Note: the PDK is modified. The flow below ran on IHP SG13G2 with a modified .lib file, in which the cells' delays, pin capacitances and power were randomly rescaled. The results are therefore not those of the original IHP SG13G2. The other PDK files (.lef, .gds, wire RC) are unchanged.

**src/rtl/ls_mem_queue.sv**
```systemverilog
// In-order load/store queue between the load/store unit and a single-outstanding data cache port.
// Define LS_FORWARD_EN to forward queued word stores directly to younger loads.
module ls_mem_queue #(
    parameter int unsigned DEPTH     = 4,
    parameter int unsigned TAG_WIDTH = 6
) (
    input  logic                     clk,
    input  logic                     reset,
    input  logic                     flush,
    input  logic                     in_valid,
    output logic                     in_ready,
    input  logic                     in_we,
    input  logic [1:0]               in_size,
    input  logic                     in_unsigned,
    input  logic [31:0]              in_address,
    input  logic [31:0]              in_data,
    input  logic [TAG_WIDTH-1:0]     in_tag,
    output logic                     out_valid,
    input  logic                     out_ready,
    output logic [31:0]              out_data,
    output logic [TAG_WIDTH-1:0]     out_tag,
    output logic                     cache_req_valid,
    input  logic                     cache_req_ready,
    output logic                     cache_we,
    output logic [31:0]              cache_address,
    output logic [31:0]              cache_wdata,
    output logic [3:0]               cache_be,
    input  logic                     cache_resp_valid,
    input  logic [31:0]              cache_rdata,
    output logic [$clog2(DEPTH):0]   count
);
    localparam int unsigned AW = $clog2(DEPTH);
    localparam int unsigned CW = AW + 1;

    localparam logic [1:0] StIdle = 2'd0;
    localparam logic [1:0] StReq  = 2'd1;
    localparam logic [1:0] StWait = 2'd2;

    typedef struct packed {
        logic                 we;
        logic [1:0]           size;
        logic                 uns;
        logic [31:0]          addr;
        logic [31:0]          data;
        logic [TAG_WIDTH-1:0] tag;
    } entry_t;

    function automatic logic [31:0] lane_extract(input logic [31:0] word, input logic [1:0] a,
                                                 input logic [1:0] size, input logic uns);
        logic [31:0] sh;
        logic [31:0] r;
        sh = word;
        r  = word;
        case (size)
            2'b00: begin
                sh = word >> {a, 3'b000};
                r  = uns ? {24'b0, sh[7:0]} : {{24{sh[7]}}, sh[7:0]};
            end
            2'b01: begin
                sh = word >> {a[1], 4'b0000};
                r  = uns ? {16'b0, sh[15:0]} : {{16{sh[15]}}, sh[15:0]};
            end
            default: r = word;
        endcase
        return r;
    endfunction

    function automatic logic [3:0] byte_en(input logic [1:0] a, input logic [1:0] size);
        case (size)
            2'b00:   return 4'b0001 << a;
            2'b01:   return 4'b0011 << {a[1], 1'b0};
            default: return 4'b1111;
        endcase
    endfunction

    function automatic logic [31:0] lane_wdata(input logic [31:0] d, input logic [1:0] size);
        case (size)
            2'b00:   return {4{d[7:0]}};
            2'b01:   return {2{d[15:0]}};
            default: return d;
        endcase
    endfunction

    entry_t               ent_q [DEPTH];
    entry_t               ent_d [DEPTH];
    logic [AW-1:0]        rd_q, rd_d, wr_q, wr_d;
    logic [CW-1:0]        cnt_q, cnt_d;
    entry_t               new_ent, src;

    logic [1:0]           state_q, state_d;
    logic                 req_valid_q, req_we_q, req_uns_q, req_inq_q, discard_q;
    logic [31:0]          req_addr_q, req_wdata_q;
    logic [3:0]           req_be_q;
    logic [1:0]           req_size_q, req_lo_q;
    logic [TAG_WIDTH-1:0] req_tag_q;

    logic                 out_valid_q, out_is_load_q;
    logic [31:0]          out_data_q;
    logic [TAG_WIDTH-1:0] out_tag_q;

    logic full, accept, enq, fwd, issue, req_acc, pop, resp_take, resp_write;
    logic [31:0] fwd_data;

    assign full       = cnt_q == CW'(DEPTH);
    assign in_ready   = !full && !cache_resp_valid && (!out_valid_q || out_ready);
    assign accept     = in_valid && in_ready;
    assign enq        = accept && !fwd;
    assign req_acc    = (state_q == StReq) && cache_req_ready;
    // A flushed load still sitting in REQ has already left the queue, so its acceptance pops nothing.
    assign pop        = req_acc && req_inq_q;
    assign resp_take  = (state_q == StWait) && cache_resp_valid;
    assign resp_write = resp_take && !discard_q && !flush;

    always_comb begin
        new_ent.we   = in_we;
        new_ent.size = in_size;
        new_ent.uns  = in_unsigned;
        new_ent.addr = in_address;
        new_ent.data = in_data;
        new_ent.tag  = in_tag;
    end

`ifdef LS_FORWARD_EN
    logic          fwd_hit, fwd_word;
    logic [AW-1:0] fidx;

    // Scan oldest to youngest so the last hit is the youngest matching store.
    always_comb begin
        fwd_hit  = 1'b0;
        fwd_word = 1'b0;
        fwd_data = '0;
        fidx     = '0;
        for (int i = 0; i < int'(DEPTH); i++) begin
            fidx = rd_q + i[AW-1:0];
            if (i < int'(cnt_q) && ent_q[fidx].we &&
                ent_q[fidx].addr[31:2] == in_address[31:2]) begin
                fwd_hit  = 1'b1;
                fwd_word = ent_q[fidx].size == 2'b10;
                fwd_data = ent_q[fidx].data;
            end
        end
    end

    assign fwd = !in_we && fwd_hit && fwd_word;
`else
    assign fwd      = 1'b0;
    assign fwd_data = '0;
`endif

    logic [CW-1:0] k;
    logic [AW-1:0] cidx;

    always_comb begin
        ent_d = ent_q;
        rd_d  = rd_q;
        wr_d  = wr_q;
        cnt_d = cnt_q;
        k     = '0;
        cidx  = '0;
        if (flush) begin
            // Compact surviving stores to the bottom of the array, oldest first.
            for (int i = 0; i < int'(DEPTH); i++) begin
                cidx = rd_q + i[AW-1:0];
                if (i < int'(cnt_q) && !(pop && i == 0) && ent_q[cidx].we) begin
                    ent_d[k[AW-1:0]] = ent_q[cidx];
                    k = k + CW'(1);
                end
            end
            rd_d  = '0;
            wr_d  = k[AW-1:0];
            cnt_d = k;
        end else if (pop) begin
            rd_d  = rd_q + AW'(1);
            cnt_d = cnt_q - CW'(1);
        end
        if (enq) begin
            ent_d[wr_d] = new_ent;
            wr_d  = wr_d + AW'(1);
            cnt_d = cnt_d + CW'(1);
        end
    end

    // With an empty queue the incoming request is issued directly, saving a cycle.
    assign src = (cnt_q != '0) ? ent_q[rd_q] : new_ent;

    always_comb begin
        state_d = state_q;
        issue   = 1'b0;
        case (state_q)
            StIdle: begin
                if (!flush && (cnt_q != '0 || enq)) begin
                    issue   = 1'b1;
                    state_d = StReq;
                end
            end
            StReq:   if (cache_req_ready) state_d = req_we_q ? StIdle : StWait;
            StWait:  if (cache_resp_valid) state_d = StIdle;
            default: state_d = StIdle;
        endcase
    end

    always_ff @(posedge clk or negedge reset) begin
        if (!reset) begin
            for (int i = 0; i < int'(DEPTH); i++) ent_q[i] <= '0;
            rd_q  <= '0;
            wr_q  <= '0;
            cnt_q <= '0;
        end else begin
            ent_q <= ent_d;
            rd_q  <= rd_d;
            wr_q  <= wr_d;
            cnt_q <= cnt_d;
        end
    end

    always_ff @(posedge clk or negedge reset) begin
        if (!reset) begin
            state_q     <= StIdle;
            req_valid_q <= 1'b0;
            req_we_q    <= 1'b0;
            req_addr_q  <= '0;
            req_wdata_q <= '0;
            req_be_q    <= '0;
            req_size_q  <= '0;
            req_lo_q    <= '0;
            req_uns_q   <= 1'b0;
            req_tag_q   <= '0;
            req_inq_q   <= 1'b0;
            discard_q   <= 1'b0;
        end else begin
            state_q <= state_d;
            if (issue) begin
                req_valid_q <= 1'b1;
                req_we_q    <= src.we;
                req_addr_q  <= {src.addr[31:2], 2'b00};
                req_wdata_q <= src.we ? lane_wdata(src.data, src.size) : 32'h0;
                req_be_q    <= byte_en(src.addr[1:0], src.size);
                req_size_q  <= src.size;
                req_lo_q    <= src.addr[1:0];
                req_uns_q   <= src.uns;
                req_tag_q   <= src.tag;
                req_inq_q   <= 1'b1;
            end else begin
                if (req_acc) req_valid_q <= 1'b0;
                if (flush && state_q == StReq && !req_we_q) req_inq_q <= 1'b0;
            end
            if (resp_take) begin
                discard_q <= 1'b0;
            end else if (flush && ((state_q == StReq && !req_we_q) || state_q == StWait)) begin
                discard_q <= 1'b1;
            end
        end
    end

    always_ff @(posedge clk or negedge reset) begin
        if (!reset) begin
            out_valid_q   <= 1'b0;
            out_is_load_q <= 1'b0;
            out_data_q    <= '0;
            out_tag_q     <= '0;
        end else if (resp_write) begin
            out_valid_q   <= 1'b1;
            out_is_load_q <= 1'b1;
            out_data_q    <= lane_extract(cache_rdata, req_lo_q, req_size_q, req_uns_q);
            out_tag_q     <= req_tag_q;
        end else if (accept && (in_we || fwd)) begin
            out_valid_q   <= 1'b1;
            out_is_load_q <= !in_we;
            out_data_q    <= in_we ? 32'h0 :
                             lane_extract(fwd_data, in_address[1:0], in_size, in_unsigned);
            out_tag_q     <= in_tag;
        end else if ((out_valid_q && out_ready) || (flush && out_is_load_q)) begin
            out_valid_q   <= 1'b0;
        end
    end

    assign out_valid       = out_valid_q;
    assign out_data        = out_data_q;
    assign out_tag         = out_tag_q;
    assign cache_req_valid = req_valid_q;
    assign cache_we        = req_we_q;
    assign cache_address   = req_addr_q;
    assign cache_wdata     = req_wdata_q;
    assign cache_be        = req_be_q;
    assign count           = cnt_q;

endmodule

```
**config.mk**
```make
export PLATFORM = ihp-sg13g2
export DESIGN_NAME = ls_mem_queue
export DESIGN_NICKNAME = d
export VERILOG_FILES = /design/src/rtl/ls_mem_queue.sv
export SDC_FILE = /design/constraint.sdc
export NUM_CORES = 2
export LEC_CHECK = 0
export ABC_AREA = 1
export BUFFER_PORTS_ARGS = -buffer_cell sg13g2_buf_1
export CORE_MARGIN = 18
export CORE_UTILIZATION = 45
export CTS_CLUSTER_SIZE = 6
export DETAILED_ROUTE_END_ITERATION = 12
export LIB_FILES = /design/modified/sg13g2_stdcell_typ_1p20V_25C.lib
export PLACE_DENSITY = 0.63
export SYNTH_ARGS = -nofsm -noshare
export SYNTH_HDL_FRONTEND = slang
export SYNTH_SLANG_ARGS = --single-unit
```
**constraint.sdc**
```tcl
create_clock -name clk -period 1.55 [get_ports clk]
set_input_delay 0.2325 -clock clk [delete_from_list [all_inputs] [get_ports clk]]
set_output_delay 0.2325 -clock clk [all_outputs]
set_load 0.03 [all_outputs]
```
**ihp-sg13g2_excerpts/config.mk**
```make
# Some lines of ihp-sg13g2/config.mk
# A value set with ?= is a default, which the design's own settings replace.
export DONT_USE_CELLS += \
sg13g2_lgcp_1 \
sg13g2_sighold \
sg13g2_slgcp_1 \
sg13g2_dfrbp_2
export MIN_ROUTING_LAYER    ?= Metal2
export MAX_ROUTING_LAYER    ?= Metal5
```
**ihp-sg13g2_excerpts/tech.lef**
```lef
# Some lines of ihp-sg13g2/lef/sg13g2_tech.lef
LAYER Metal2
  TYPE ROUTING ;
  DIRECTION VERTICAL ;
  PITCH 0.48 ;
  WIDTH 0.20 ;
END Metal2
LAYER Metal3
  TYPE ROUTING ;
  DIRECTION HORIZONTAL ;
  PITCH 0.42 ;
  WIDTH 0.20 ;
END Metal3
LAYER Metal4
  TYPE ROUTING ;
  DIRECTION VERTICAL ;
  PITCH 0.48 ;
  WIDTH 0.20 ;
END Metal4
LAYER Metal5
  TYPE ROUTING ;
  DIRECTION HORIZONTAL ;
  PITCH 0.42 ;
  WIDTH 0.20 ;
END Metal5
# Some lines of ihp-sg13g2/lef/sg13g2_stdcell.lef
SITE CoreSite
  CLASS CORE ;
  SIZE 0.48 BY 3.78 ;
END CoreSite
```
**ihp-sg13g2_excerpts/setRC.tcl**
```tcl
# Some lines of ihp-sg13g2/setRC.tcl
# kohm/um and pF/um, for estimates until the routed wires are extracted.
set_layer_rc -layer Metal2 -resistance 2.53519E-03 -capacitance 1.69121E-04
set_layer_rc -layer Metal3 -resistance 1.54329E-03 -capacitance 1.82832E-04
set_layer_rc -layer Metal4 -resistance 6.31424E-04 -capacitance 1.66454E-04
set_layer_rc -layer Metal5 -resistance 6.84051E-04 -capacitance 8.57431E-05
set_wire_rc -signal -resistance 2.07259E-03 -capacitance 1.73072E-04
set_wire_rc -clock -resistance 2.48603E-03 -capacitance 1.44812E-04
```
**ihp-sg13g2_excerpts/modified/cells.lib**
```liberty
/* modified .lib (not the original values) */
/* An excerpt, not the whole library; the values are the modified ones that the flow read. It holds,
   for a selection of cell families, the type with the most instances after synthesis. Some cells of
   the worst setup path after synthesis are included. Some of that path's arcs have their delay
   table, with only the index points near the path's slews and loads. The other tables are samples,
   cut to their first index points. Everything else is left out. */
/* /design/modified/sg13g2_stdcell_typ_1p20V_25C.lib (modified) */
library (sg13g2_stdcell_typ_1p20V_25C) {
  delay_model : table_lookup;
  capacitive_load_unit (1,pf);
  leakage_power_unit : "1pW";
  time_unit : "1ns";
  voltage_unit : "1V";
  nom_voltage : 1.2;
  power_lut_template (POWER_7x7ds1) {
    variable_1 : input_transition_time;
    variable_2 : total_output_net_capacitance;
  }
  lu_table_template (TIMING_DELAY_7x7ds1) {
    variable_1 : input_net_transition;
    variable_2 : total_output_net_capacitance;
  }
  power_lut_template (passive_POWER_7x1ds1) {
    variable_1 : input_transition_time;
  }
  cell (sg13g2_a21oi_1) {
    area : 9.072;
    cell_leakage_power : 148.82;
    pin (Y) {
      direction : "output";
      function : "!((A1*A2)+B1)";
      max_capacitance : 0.3;
      timing () {
        related_pin : "A1";
        timing_sense : negative_unate;
        timing_type : combinational;
        cell_rise (TIMING_DELAY_7x7ds1) {
          index_1 ("0.0186, 0.0966");
          index_2 ("0.001, 0.0234");
          values ( \
            "0.0351826, 0.134027", \
            "0.0544859, 0.158371" \
          );
        }
      }
    }
    pin (A1) {
      direction : "input";
      capacitance : 0.00394824;
    }
    pin (A2) {
      direction : "input";
      capacitance : 0.00399483;
    }
    pin (B1) {
      direction : "input";
      capacitance : 0.00377056;
    }
  }
  cell (sg13g2_and3_1) {
    area : 12.7008;
    cell_leakage_power : 143.729;
    pin (X) {
      direction : "output";
      function : "(A*B*C)";
      max_capacitance : 0.3;
      timing () {
        related_pin : "A";
        timing_sense : positive_unate;
        timing_type : combinational;
        cell_rise (TIMING_DELAY_7x7ds1) {
          index_1 ("0.0186, 0.0966");
          index_2 ("0.001, 0.0234");
          values ( \
            "0.0863044, 0.158888", \
            "0.116832, 0.189905" \
          );
        }
      }
    }
    pin (A) {
      direction : "input";
      capacitance : 0.00370215;
    }
    pin (B) {
      direction : "input";
      capacitance : 0.00367104;
    }
    pin (C) {
      direction : "input";
      capacitance : 0.00368282;
    }
  }
  cell (sg13g2_buf_1) {
    area : 7.2576;
    cell_leakage_power : 121.349;
    pin (X) {
      direction : "output";
      function : "A";
      max_capacitance : 0.3;
    }
    pin (A) {
      direction : "input";
      capacitance : 0.00237656;
    }
  }
  cell (sg13g2_buf_4) {
    area : 14.5152;
    pin (X) {
      direction : "output";
      function : "A";
      max_capacitance : 1.2;
      timing () {
        related_pin : "A";
        timing_sense : positive_unate;
        timing_type : combinational;
        cell_rise (TIMING_DELAY_7x7ds1) {
          index_1 ("0.0186, 0.0966, 0.174");
          index_2 ("0.001, 0.0936");
          values ( \
            "0.0609419, 0.125966", \
            "0.0968033, 0.162844", \
            "0.122179, 0.190347" \
          );
        }
      }
    }
    pin (A) {
      direction : "input";
      capacitance : 0.00388726;
    }
  }
  cell (sg13g2_dfrbpq_1) {
    area : 48.9888;
    cell_leakage_power : 944.455;
    pin (Q) {
      direction : "output";
      function : "IQ";
      max_capacitance : 0.3;
      timing () {
        related_pin : "CLK";
        timing_sense : non_unate;
        timing_type : rising_edge;
        cell_rise (TIMING_DELAY_7x7ds1) {
          index_1 ("0.0186, 0.0966");
          index_2 ("0.039, 0.0648");
          values ( \
            "0.201303, 0.255924", \
            "0.230382, 0.284731" \
          );
        }
      }
    }
    pin (CLK) {
      direction : "input";
      capacitance : 0.00307434;
      internal_power () {
        rise_power (passive_POWER_7x1ds1) {
          index_1 ("0.0186, 0.0966, 0.174");
          values ( \
            "0.0148027, 0.0142851, 0.0143204" \
          );
        }
      }
    }
    pin (D) {
      direction : "input";
      capacitance : 0.00157578;
    }
    pin (RESET_B) {
      direction : "input";
      capacitance : 0.00564619;
    }
    ff (IQ,IQN) {
      clear : "RESET_B'";
      clocked_on : "CLK";
      next_state : "D";
    }
  }
  cell (sg13g2_inv_1) {
    area : 5.4432;
    cell_leakage_power : 58.593;
    pin (Y) {
      direction : "output";
      function : "!(A)";
      max_capacitance : 0.3;
      timing () {
        related_pin : "A";
        timing_sense : negative_unate;
        timing_type : combinational;
        cell_rise (TIMING_DELAY_7x7ds1) {
          index_1 ("0.0966, 0.174, 0.3294");
          index_2 ("0.001, 0.0234");
          values ( \
            "0.0342567, 0.109546", \
            "0.042535, 0.138486", \
            "0.052847, 0.183255" \
          );
        }
      }
    }
    pin (A) {
      direction : "input";
      capacitance : 0.00335492;
    }
  }
  cell (sg13g2_mux2_1) {
    area : 18.144;
    cell_leakage_power : 332.558;
    pin (X) {
      direction : "output";
      function : "(!S*A0)+(S*A1)";
      max_capacitance : 0.3;
      timing () {
        related_pin : "A0";
        timing_sense : positive_unate;
        timing_type : combinational;
        cell_rise (TIMING_DELAY_7x7ds1) {
          index_1 ("0.0186, 0.0966");
          index_2 ("0.001, 0.0234");
          values ( \
            "0.043547, 0.0824729", \
            "0.0631221, 0.102231" \
          );
        }
      }
    }
    pin (A0) {
      direction : "input";
      capacitance : 0.00316983;
    }
    pin (A1) {
      direction : "input";
      capacitance : 0.00328846;
    }
    pin (S) {
      direction : "input";
      capacitance : 0.00575735;
    }
  }
  cell (sg13g2_nand2_1) {
    area : 7.2576;
    cell_leakage_power : 95.0574;
    pin (Y) {
      direction : "output";
      function : "!(A*B)";
      max_capacitance : 0.3;
      internal_power () {
        related_pin : "B";
        rise_power (POWER_7x7ds1) {
          index_1 ("0.0186, 0.0966, 0.174");
          index_2 ("0.001, 0.0234");
          values ( \
            "0.00180306, 0.00193944", \
            "0.00166205, 0.00181361", \
            "0.00176959, 0.00175661" \
          );
        }
      }
    }
    pin (A) {
      direction : "input";
      capacitance : 0.00386715;
    }
    pin (B) {
      direction : "input";
      capacitance : 0.00399068;
    }
  }
  cell (sg13g2_nand2_2) {
    area : 10.8864;
    pin (Y) {
      direction : "output";
      function : "!(A*B)";
      max_capacitance : 0.6;
      timing () {
        related_pin : "A";
        timing_sense : negative_unate;
        timing_type : combinational;
        cell_fall (TIMING_DELAY_7x7ds1) {
          index_1 ("0.3294, 0.6408");
          index_2 ("0.001, 0.0468");
          values ( \
            "0.0748088, 0.257169", \
            "0.0973542, 0.339796" \
          );
        }
      }
    }
    pin (A) {
      direction : "input";
      capacitance : 0.00749277;
    }
    pin (B) {
      direction : "input";
      capacitance : 0.00765559;
    }
  }
  cell (sg13g2_nor2_1) {
    area : 7.2576;
    cell_leakage_power : 146.775;
    pin (Y) {
      direction : "output";
      function : "!(A+B)";
      max_capacitance : 0.3;
    }
    pin (A) {
      direction : "input";
      capacitance : 0.00316231;
    }
    pin (B) {
      direction : "input";
      capacitance : 0.00303582;
    }
  }
  cell (sg13g2_nor2_2) {
    area : 10.8864;
    pin (Y) {
      direction : "output";
      function : "!(A+B)";
      max_capacitance : 0.3;
      timing () {
        related_pin : "B";
        timing_sense : negative_unate;
        timing_type : combinational;
        cell_rise (TIMING_DELAY_7x7ds1) {
          index_1 ("0.0186, 0.0966");
          index_2 ("0.001, 0.0234, 0.039");
          values ( \
            "0.0313715, 0.10031, 0.146425", \
            "0.0521007, 0.134574, 0.181724" \
          );
        }
      }
    }
    pin (A) {
      direction : "input";
      capacitance : 0.00603545;
    }
    pin (B) {
      direction : "input";
      capacitance : 0.00582849;
    }
  }
  cell (sg13g2_o21ai_1) {
    area : 9.072;
    cell_leakage_power : 126.64;
    pin (Y) {
      direction : "output";
      function : "!((A1+A2)*B1)";
      max_capacitance : 0.3;
      timing () {
        related_pin : "A2";
        timing_sense : negative_unate;
        timing_type : combinational;
        cell_fall (TIMING_DELAY_7x7ds1) {
          index_1 ("0.0186, 0.0966");
          index_2 ("0.001, 0.0234");
          values ( \
            "0.0287054, 0.0975813", \
            "0.0456729, 0.123181" \
          );
        }
      }
      internal_power () {
        related_pin : "B1";
        rise_power (POWER_7x7ds1) {
          index_1 ("0.0186, 0.0966");
          index_2 ("0.001, 0.0234");
          values ( \
            "0.00224398, 0.00292447", \
            "0.00204077, 0.00261173" \
          );
        }
      }
    }
    pin (A1) {
      direction : "input";
      capacitance : 0.00360756;
    }
    pin (A2) {
      direction : "input";
      capacitance : 0.00357444;
    }
    pin (B1) {
      direction : "input";
      capacitance : 0.0034343;
    }
  }
  cell (sg13g2_tielo) {
    area : 7.2576;
    cell_leakage_power : 58.4265;
    pin (L_LO) {
      direction : "output";
      function : "0";
    }
  }
  cell (sg13g2_xnor2_1) {
    area : 14.5152;
    cell_leakage_power : 249.302;
    pin (Y) {
      direction : "output";
      function : "!(A^B)";
      max_capacitance : 0.3;
      timing () {
        related_pin : "A";
        timing_sense : non_unate;
        timing_type : combinational;
        cell_rise (TIMING_DELAY_7x7ds1) {
          index_1 ("0.0186, 0.0966, 0.174");
          index_2 ("0.001, 0.0234");
          values ( \
            "0.0473246, 0.162181", \
            "0.0712859, 0.190167", \
            "0.0861711, 0.214339" \
          );
        }
      }
    }
    pin (A) {
      direction : "input";
      capacitance : 0.00579044;
    }
    pin (B) {
      direction : "input";
      capacitance : 0.00524096;
    }
  }
}
```
(results with the modified .lib)
# Word-level counts from Yosys, hierarchy flattened
# Index checks and enable logic that the tools add are counted.
# word_totals
out_inout_bits	113
regBits	426
input_bits	113
wordCells	220
# op_classes
reduce_logical	49
n_eq_ne	9
bitwise	8
shifts	6
muxes	80
order_cmp	16
n_addsub	9
# ops
op	count
296-bit 2-to-1 mux	7
296-bit bitwise mux	4
74-bit 2-to-1 mux	15
74-bit binary-select mux with 2-bit select	4
74-bit demux with 2-bit select	4
32-bit 2-to-1 mux	8
32-bit one-hot mux with 2 select lines	3
32-bit by 5-bit >> shifter with 16-bit output	1
32-bit by 5-bit >> shifter with 8-bit output	1
3-bit 2-to-1 mux	9
1-bit logical AND	25
3-bit >= comparator, second input constant	8
2-bit NOT with 3-bit output	8
2-bit 2-to-1 mux	8
1-bit by 5-bit >> shifter with 16-bit output, first input constant	1
1-bit 2-to-1 mux	14
3-bit by 1-bit adder with 3-bit output, second input constant	4
3-bit by 1-bit less-than comparator with 1-bit output, second input constant	4
6-bit 2-to-1 mux	2
2-bit nonzero test	5
2-bit by 1-bit equality test with 1-bit output, second input constant	4
1-bit logical NOT	8
2-bit logical NOT	4
4-bit one-hot mux with 2 select lines	1
15 further kinds	25

# Longest topological paths before layout
# logic_depth
ltp_word	24
depth_mapped	24
ltp_nobuf	16

# Least setup slack after synthesis
# No wires, ideal clock.
# synth_path
path_kind	register to register
from	reg cnt_q[1] (netlist: count[1])
to	reg req_wdata_q[26] (netlist: cache_wdata[26])
required_ns	1.456
stages_incl_launch_ff	17
synth_period_minus_slack_ns	1.806
path_buffers	4
setup_time_ns	0.094
arrival_time_ns	1.713
setup_slack_ns	-0.256
cell_sequence	dfrbpq_1 > inv_1 > nand2_1 > nor2_1 > nor3_1 > nand2_2 > inv_1 > o21ai_1 > nor2b_1 > buf_4 > inv_2 > buf_8 > nor2_2 > inv_1 > buf_4 > buf_4 > o21ai_1
# synth_via
elab_chain_cells	9
elab_cells_between_ends	15
cone_classes	eq/ne: 2; mux: 5; reduce/logical: 8
# synth_rtl
item	line_no	source
from (decl)	87	logic [CW-1:0] cnt_q, cnt_d;
from (signal assigned)	212	cnt_q <= cnt_d;
3-bit equality test	104	assign full = cnt_q == CW'(DEPTH);
1-bit logical NOT	105	assign in_ready = !full && !cache_resp_valid && (!out_valid_q || out_ready);
1-bit logical AND (2 in series)	105	
via in_ready	11	output logic in_ready,
1-bit logical AND	106	assign accept = in_valid && in_ready;
1-bit logical OR	191	if (!flush && (cnt_q != '0 || enq)) begin
1-bit logical AND	191	
1-bit 2-to-1 mux	191	
1-bit 2-to-1 mux	189	case (state_q)
to (signal assigned)	236	req_wdata_q <= src.we ? lane_wdata(src.data, src.size) : 32'h0;
to (decl)	92	logic [31:0] req_addr_q, req_wdata_q;
# The timed path passes the listed nets, and every way through them passes these cells.
# A chain may end at the register's enable or synchronous reset.

# Final worst setup path
# layout_path
from	reg rd_q[0]
to	reg ent_q[273] (netlist bit)
# layout_via
elab_chain_cells	23
elab_cells_between_ends	71
cone_classes	add/sub: 6; order compare: 8; mux: 41; bitwise: 8; reduce/logical: 8
# layout_rtl
item	line_no	source
from (decl)	86	logic [AW-1:0] rd_q, rd_d, wr_q, wr_d;
from (signal assigned)	210	rd_q <= rd_d;
2-bit NOT with 3-bit output (not written as such)	164, 165	
74-bit binary-select mux with 2-bit select	164, 165	
74-bit 2-to-1 mux (not written as such) (2 in series)	164, 165	
1-bit logical AND	164	if (i < int'(cnt_q) && !(pop && i == 0) && ent_q[cidx].we) begin
1-bit 2-to-1 mux	164	
3-bit 2-to-1 mux	160	if (flush) begin
3-bit by 1-bit adder with 3-bit output or 2-bit NOT with 3-bit output (tied branches)	166, 165	
3-bit 2-to-1 mux, or another cell as far along	164	
(+6 left out)	-	
2-bit 2-to-1 mux, or another cell as far along	160	
2-bit NOT with 3-bit output (not written as such), or another cell as far along	177	ent_d[wr_d] = new_ent;
3-bit >= comparator (not written as such), or another cell as far along	177	
1-bit logical AND (not written as such) or 296-bit bitwise mux (tied branches)	177, 165	
74-bit 2-to-1 mux (not written as such) or 296-bit 2-to-1 mux (tied branches)	177, 164	
74-bit demux with 2-bit select or 296-bit 2-to-1 mux (tied branches)	177, 160	
296-bit bitwise mux	177	
296-bit 2-to-1 mux (*)	176	if (enq) begin
to (signal assigned)	209	ent_q <= ent_d;
to (decl)	84	entry_t ent_q [DEPTH];
# Mark *: on every way between the ends. The rest lies on a longest branch, timed or not. The select of a mux whose other input is x is not followed.

# The excerpt's cells in the synthesized netlist
# synth_cells_by_type
cell_type	count	area_um2
o21ai_1	1082	9815.9
nand2_1	1024	7431.8
a21oi_1	715	6486.5
nor2_1	556	4035.2
dfrbpq_1	426	20869.2
buf_1	391	2837.7
inv_1	330	1796.3
buf_4	70	1016.1
mux2_1	45	816.5
xnor2_1	8	116.1
nor2_2	6	65.3
and3_1	3	38.1
nand2_2	3	32.7
tielo	1	7.3
types not in the excerpt (18)	656	7104.7
all cells	5316	62469.3

# Slew, load and delay along the worst setup path after synthesis
# No wires, ideal clock.
# synth_launch
path_kind	register to register
launch_clk_at_ns	0.0000
# synth_path_arcs
cell_type	pins	edges	in_slew_ns	output_load_pF	cell_delay_ns	out_arrival_ns
dfrbpq_1	CLK to Q	rise to rise	0.0000	0.0406	0.1977	0.1977
inv_1	A to Y	rise to fall	0.1307	0.0134	0.0804	0.2781
nand2_1	B to Y	fall to rise	0.0580	0.0068	0.0572	0.3353
nor2_1	B to Y	rise to fall	0.0472	0.0069	0.0461	0.3814
nor3_1	C to Y	fall to rise	0.0428	0.0376	0.3936	0.7750
nand2_2	A to Y	rise to fall	0.4998	0.0229	0.1900	0.9650
inv_1	A to Y	fall to rise	0.1512	0.0118	0.0834	1.0483
o21ai_1	A2 to Y	rise to fall	0.0676	0.0068	0.0586	1.1070
nor2b_1	A to Y	fall to rise	0.0493	0.0040	0.0637	1.1707
buf_4	A to X	rise to rise	0.0585	0.0231	0.0949	1.2656
inv_2	A to Y	rise to fall	0.0357	0.0088	0.0270	1.2926
buf_8	A to X	fall to fall	0.0194	0.0339	0.0645	1.3572
nor2_2	B to Y	fall to rise	0.0242	0.0211	0.0955	1.4527
inv_1	A to Y	rise to fall	0.1060	0.0037	0.0437	1.4964
buf_4	A to X	fall to fall	0.0295	0.0358	0.0790	1.5754
buf_4	A to X	fall to fall	0.0361	0.0346	0.0810	1.6564
o21ai_1	A1 to Y	fall to rise	0.0355	0.0016	0.0562	1.7126
# synth_capture
arrival_time_ns	1.7126
required_ns	1.4563
setup_slack_ns	-0.2563

(results with the modified .lib)
==> results.md <==
Floorplan:
- The core area is between 100000 and 150000 sq um.
- The floorplan has between 90 and 100 rows.
- The number of top-level pins is between 200 and 250.
- The horizontal extent of the die is roughly 410 um.
- The die covers approximately 170000 sq um.
- The initial core utilization is between 40% and 50%.
- The number of well taps is 0.
- The floorplan step set the die height to 409 um.

CTS:
- The clock tree from TritonCTS is done.
- For the worst-skew pair, the clock arrives at the later sink with an insertion delay of ~0.30 ns.
- The number of H-tree levels is 4.
- After clock tree synthesis, the clock-pin slew on the worst setup and hold paths is about 0.020 ns.
- The root buffer cell chosen for the clock tree is buf_16.
- The number of sinks on the clock net is around 430.
- The number of buffers inserted during clock tree synthesis is between 80 and 90.
- Counting along the longest clock path gives a buffer depth of 3.

STA:
- The final number of max-transition violations came to 0.
- Setup repair after global routing could not meet its margin everywhere.
- Static timing analysis puts the maximum clock frequency at between 500 and 600 MHz.
- The final period demand of the worst path is roughly 1.9 ns.
- The max-fanout violation count is 1.
- Measured against its own limit, the worst slew margin works out to about 87%.
- The worst hold slack across all endpoints is about 0.17 ns.
- The transition time of the tightest slew-check pin is 0.326 ns.
- Dividing the final minimum period by the clock period gives 124%.
- In the post-route analysis, the smallest setup slack over all paths is -0.373 ns.
- Across the routed clock network, the largest skew measured is between 0.02 and 0.025 ns.
- Setup violations remaining at the end of the flow were counted as 302.
- The count of final hold-check violations is 0.
- After routing, the total negative slack on setup checks comes to -78.81 ns.

Global route:
- The pin count of the biggest net entering global routing is 17.
- The first global-routing pass estimated roughly 280000 um of wire.
- The number of global-route vias before repair is approximately 38000.
- The total overflow left after global routing is 0.
- The total global-route track usage is between 10% and 20%.
- The initial antenna violation count is 0.

Placement:
- The HPWL after detailed placement is approximately 150000 um.
- The final weighted congestion in routability-driven placement is between 0.5 and 0.6.
- Input and output buffers added on the ports amount to around 220.
- The worst slack at placement is -0.488 ns.

Logic synthesis:
- The combined area of all synthesized cells is approximately 62000 sq um.
- The flop and latch count out of synthesis is 426.
- The primary flip-flop cell chosen by synthesis mapping is dfrbpq_1.
- Synthesis handed over a netlist of approximately 5300 instances.
- The warning count from the yosys run is 1.
- After synthesis, the mean cell area works out to between 10 and 15 sq um.
- The number of distinct library cell variants in the gate-level netlist after synthesis is 32.
- Sequential cells were found to cover between 30% and 40% of the synthesized design area.

Pwr:
- Sequential cells account for 31.8% of the total power.
- The peak supply drop is about 0.045 V.
- The total power divided by cell area is ~1200 nW/um^2.
- The analysis attributes to net switching a power of between 30000 and 40000 uW.
- The fraction of power spent switching nets is between 30% and 40%.
- The combinational group share of total power is between 50 and 60%.
- In this run the static leakage power is about 4.4 uW.
- The internal portion of total power is 65700 uW.
- The clock network accounts for 16.0% of the total power.
- The total power consumption of the routed design is a little over 100000 uW.

Run status:
- The run finished, with violations left.
- The checks that failed: fanout limit, setup timing.

Setup path:
- For the worst setup path, the data required time is 1.75 ns.
- The startpoint-to-endpoint class of the critical path is flop to flop.
- The top fanout value on the critical path is 7.
- The worst-path cell with the longest stage delay is dfrbpq_2.
- The delay of the slowest cell on the worst path is between 0.15 and 0.2 ns.
- The kind of end point of the critical path is a flop.
- The critical path contains buffers and inverters numbering 10 combined.
- STA classifies the critical path startpoint as a flop.
- Traced cell by cell, the critical path runs through buf_1 -> o21ai_1 -> o21ai_1 -> nor2_2 -> inv_8 -> xnor2_1 -> buf_2 -> buf_2 -> nand2_2 -> a21oi_2 -> o21ai_1 -> a21oi_2 -> buf_2 -> nand2_2 -> buf_2 -> buf_8 -> buf_8 -> buf_16 -> buf_16 -> nor2_2 -> o21ai_1.
- The kind of cell with the highest combined delay along the critical path is buffers and inverters.
- Data on the critical path arrives at its endpoint at approximately 2.1 ns.

Layout:
- The share of final-layout standard cells stronger than drive strength 1 is 18.0%.
- The total number of nets in the final design is around 6600.
- After filler insertion, the fill cell instance count of the layout stands at 7465.
- The repair_antennas step left the layout with diodes totalling 0.
- The post-synthesis to final-layout area growth is 34.8%.

Route:
- The detailed-route wire length per cell is between 20 and 30 um.
- The detail route stage leaves a number of antenna-violating nets equal to 0.
- After detailed routing, the number of vias per cell comes to approximately 6.4.
- The routed via count is just over 40000.
- The number of search-and-repair iterations in the first detailed-routing pass is 5.
- Summed over all layers, the routed wires come to 194000 um.
- The initial DRC count is roughly 3200.
- The DRC violations left is 0.

Min path:
- The tightest min-delay check is of the input port to flop type.

Run:
- Across the run, the number of max-cap violations was 0.
sequential cells by signal (all words and copies together), names as in the netlist, 2 cells and up:
| name | cells |
|---|---|
| cache_address | 30 |
| cache_be | 4 |
| cache_wdata | 32 |
| count | 3 |
| ent_q | 296 |
| out_data | 32 |
| out_tag | 6 |
| rd_q | 2 |
| req_lo_q | 2 |
| req_size_q | 2 |
| req_tag_q | 6 |
| state_q | 2 |
| wr_q | 2 |
tightest hold or removal path, cell delays in order:
cell and delay [ns]:
buf_1 0.07, a221oi_1 0.06, o21ai_1 0.06
per-layer routing:
| layer | routed length, um | up-vias | part of all wire, % | GRT usage, % |
|---|---|---|---|---|
| Metal1 | - | 20272 | - | - |
| Metal2 | 89800 | 19013 | 46 | 33.1 |
| Metal3 | 89100 | 2045 | 46 | 24.5 |
| Metal4 | 14500 | 66 | 7.5 | 0.378 |
| Metal5 | 696 | - | 0.36 | 0.00816 |
power by group through the flow:
stage / Sequential [uW] / Combinational [uW] / Clock, uW
2_1_floorplan: 32200 / 28400 / 0
3_3_place_gp: 32200 / 45700 / 0
3_5_place_dp: 32300 / 46200 / 0
4_1_cts: 32300 / 49500 / 16300
5_1_grt: 32800 / 57000 / 16800
6_report: 32400 / 53100 / 16300
synthesized netlist by cell type, types with 41 or more instances:
library cell	instances	area, sq um
buf_1	391	2840
nand2_1	1024	7430
nor2_1	556	4040
buf_2	94	853
nand2b_1	280	2540
o21ai_1	1082	9820
dfrbpq_1	426	20900
a221oi_1	41	595
buf_4	70	1020
a22oi_1	108	1170
mux2_1	45	816
inv_1	330	1800
buf_8	41	967
a21oi_1	715	6490
placed cells by master, fill, tap and decap left out:
| cell type | n |
|---|---|
| nand2_2 | 115 |
| inv_4 | 6 |
| a21oi_1 | 684 |
| mux2_1 | 45 |
| nor2b_1 | 19 |
| dfrbpq_1 | 423 |
| nand2b_1 | 280 |
| buf_4 | 72 |
| nand2_1 | 912 |
| dfrbpq_2 | 3 |
| inv_2 | 8 |
| inv_1 | 321 |
| nor3_2 | 3 |
| xnor2_1 | 8 |
| a21o_1 | 13 |
| xor2_1 | 2 |
| a21oi_2 | 37 |
| a22oi_1 | 108 |
| nor2b_2 | 1 |
| buf_8 | 272 |
| tielo | 2 |
| nand4_1 | 1 |
| nor2_1 | 293 |
| o21ai_1 | 1082 |
| buf_2 | 193 |
| a221oi_1 | 41 |
| inv_8 | 2 |
| nor3_1 | 5 |
| nor2_2 | 269 |
| and3_1 | 3 |
| nor4_1 | 1 |
| dlygate4sd3_1 | 37 |
| nand3_1 | 33 |
| buf_1 | 1033 |
| buf_16 | 189 |
kinds of logic (layout without fill, tap and decap cells):
family,count (synthesis),count (layout),share of synthesized area (%)
buffers and inverters,934,2133,12.1
DFF,426,426,33.4
xor gates and xnor gates,10,10,0.232
and+or+nand+nor,1935,1935,23.6
other,1,2,0.0116
muxes,45,45,1.31
AOI/OAI and AO/OA,1965,1965,29.3
path summary, 6_finish.rpt:
kind | startpoint | to | cells after the start | slack, ns
setup reg to reg | rd_q[0] | ent_q[273] | 21 | -0.37
min in group asynchronous | reset | ent_q[194] | 1 | 0.25
setup / recovery | rd_q[0] | ent_q[273] | 21 | -0.37
hold / removal | cache_rdata[15] | out_data[15] | 3 | 0.17
max in group asynchronous | reset | ent_q[10] | 4 | 0.71
hold reg to reg | cache_wdata[31] | cache_wdata[31] | 2 | 0.22
through the flow:
| step | util (%) | std cells | instance area, sq um |
|---|---|---|---|
| after detailed placement | 52.7 | 6270 | 72700 |
| after floorplan | - | 5317 | 63600 |
| after CTS | 58.4 | 6408 | 80500 |
| after global routing | 61.1 | 6516 | 84200 |
| final | 61.1 | 6516 | 84200 |
| after global placement | 52.7 | 6269 | 72700 |
layout make-up:
class | instances | area [sq um] | area share (%)
multi-input combinational | 3955 | 35600 | 42.2
timing repair buffer | 1692 | 21400 | 25.4
sequential | 426 | 20900 | 24.8
clock buffer | 104 | 4450 | 5.28
inverter | 337 | 1910 | 2.26
tie | 2 | 14.5 | 0.0172
repair_timing:
action	in CTS	in global routing
setup buffers	35	105
pin swaps	28	58
hold buffers	0	37
resized for setup	471	343
endpoints found under the setup margin	344	363
endpoints found under the hold margin	0	76
(Power assumes the default switching activity.)
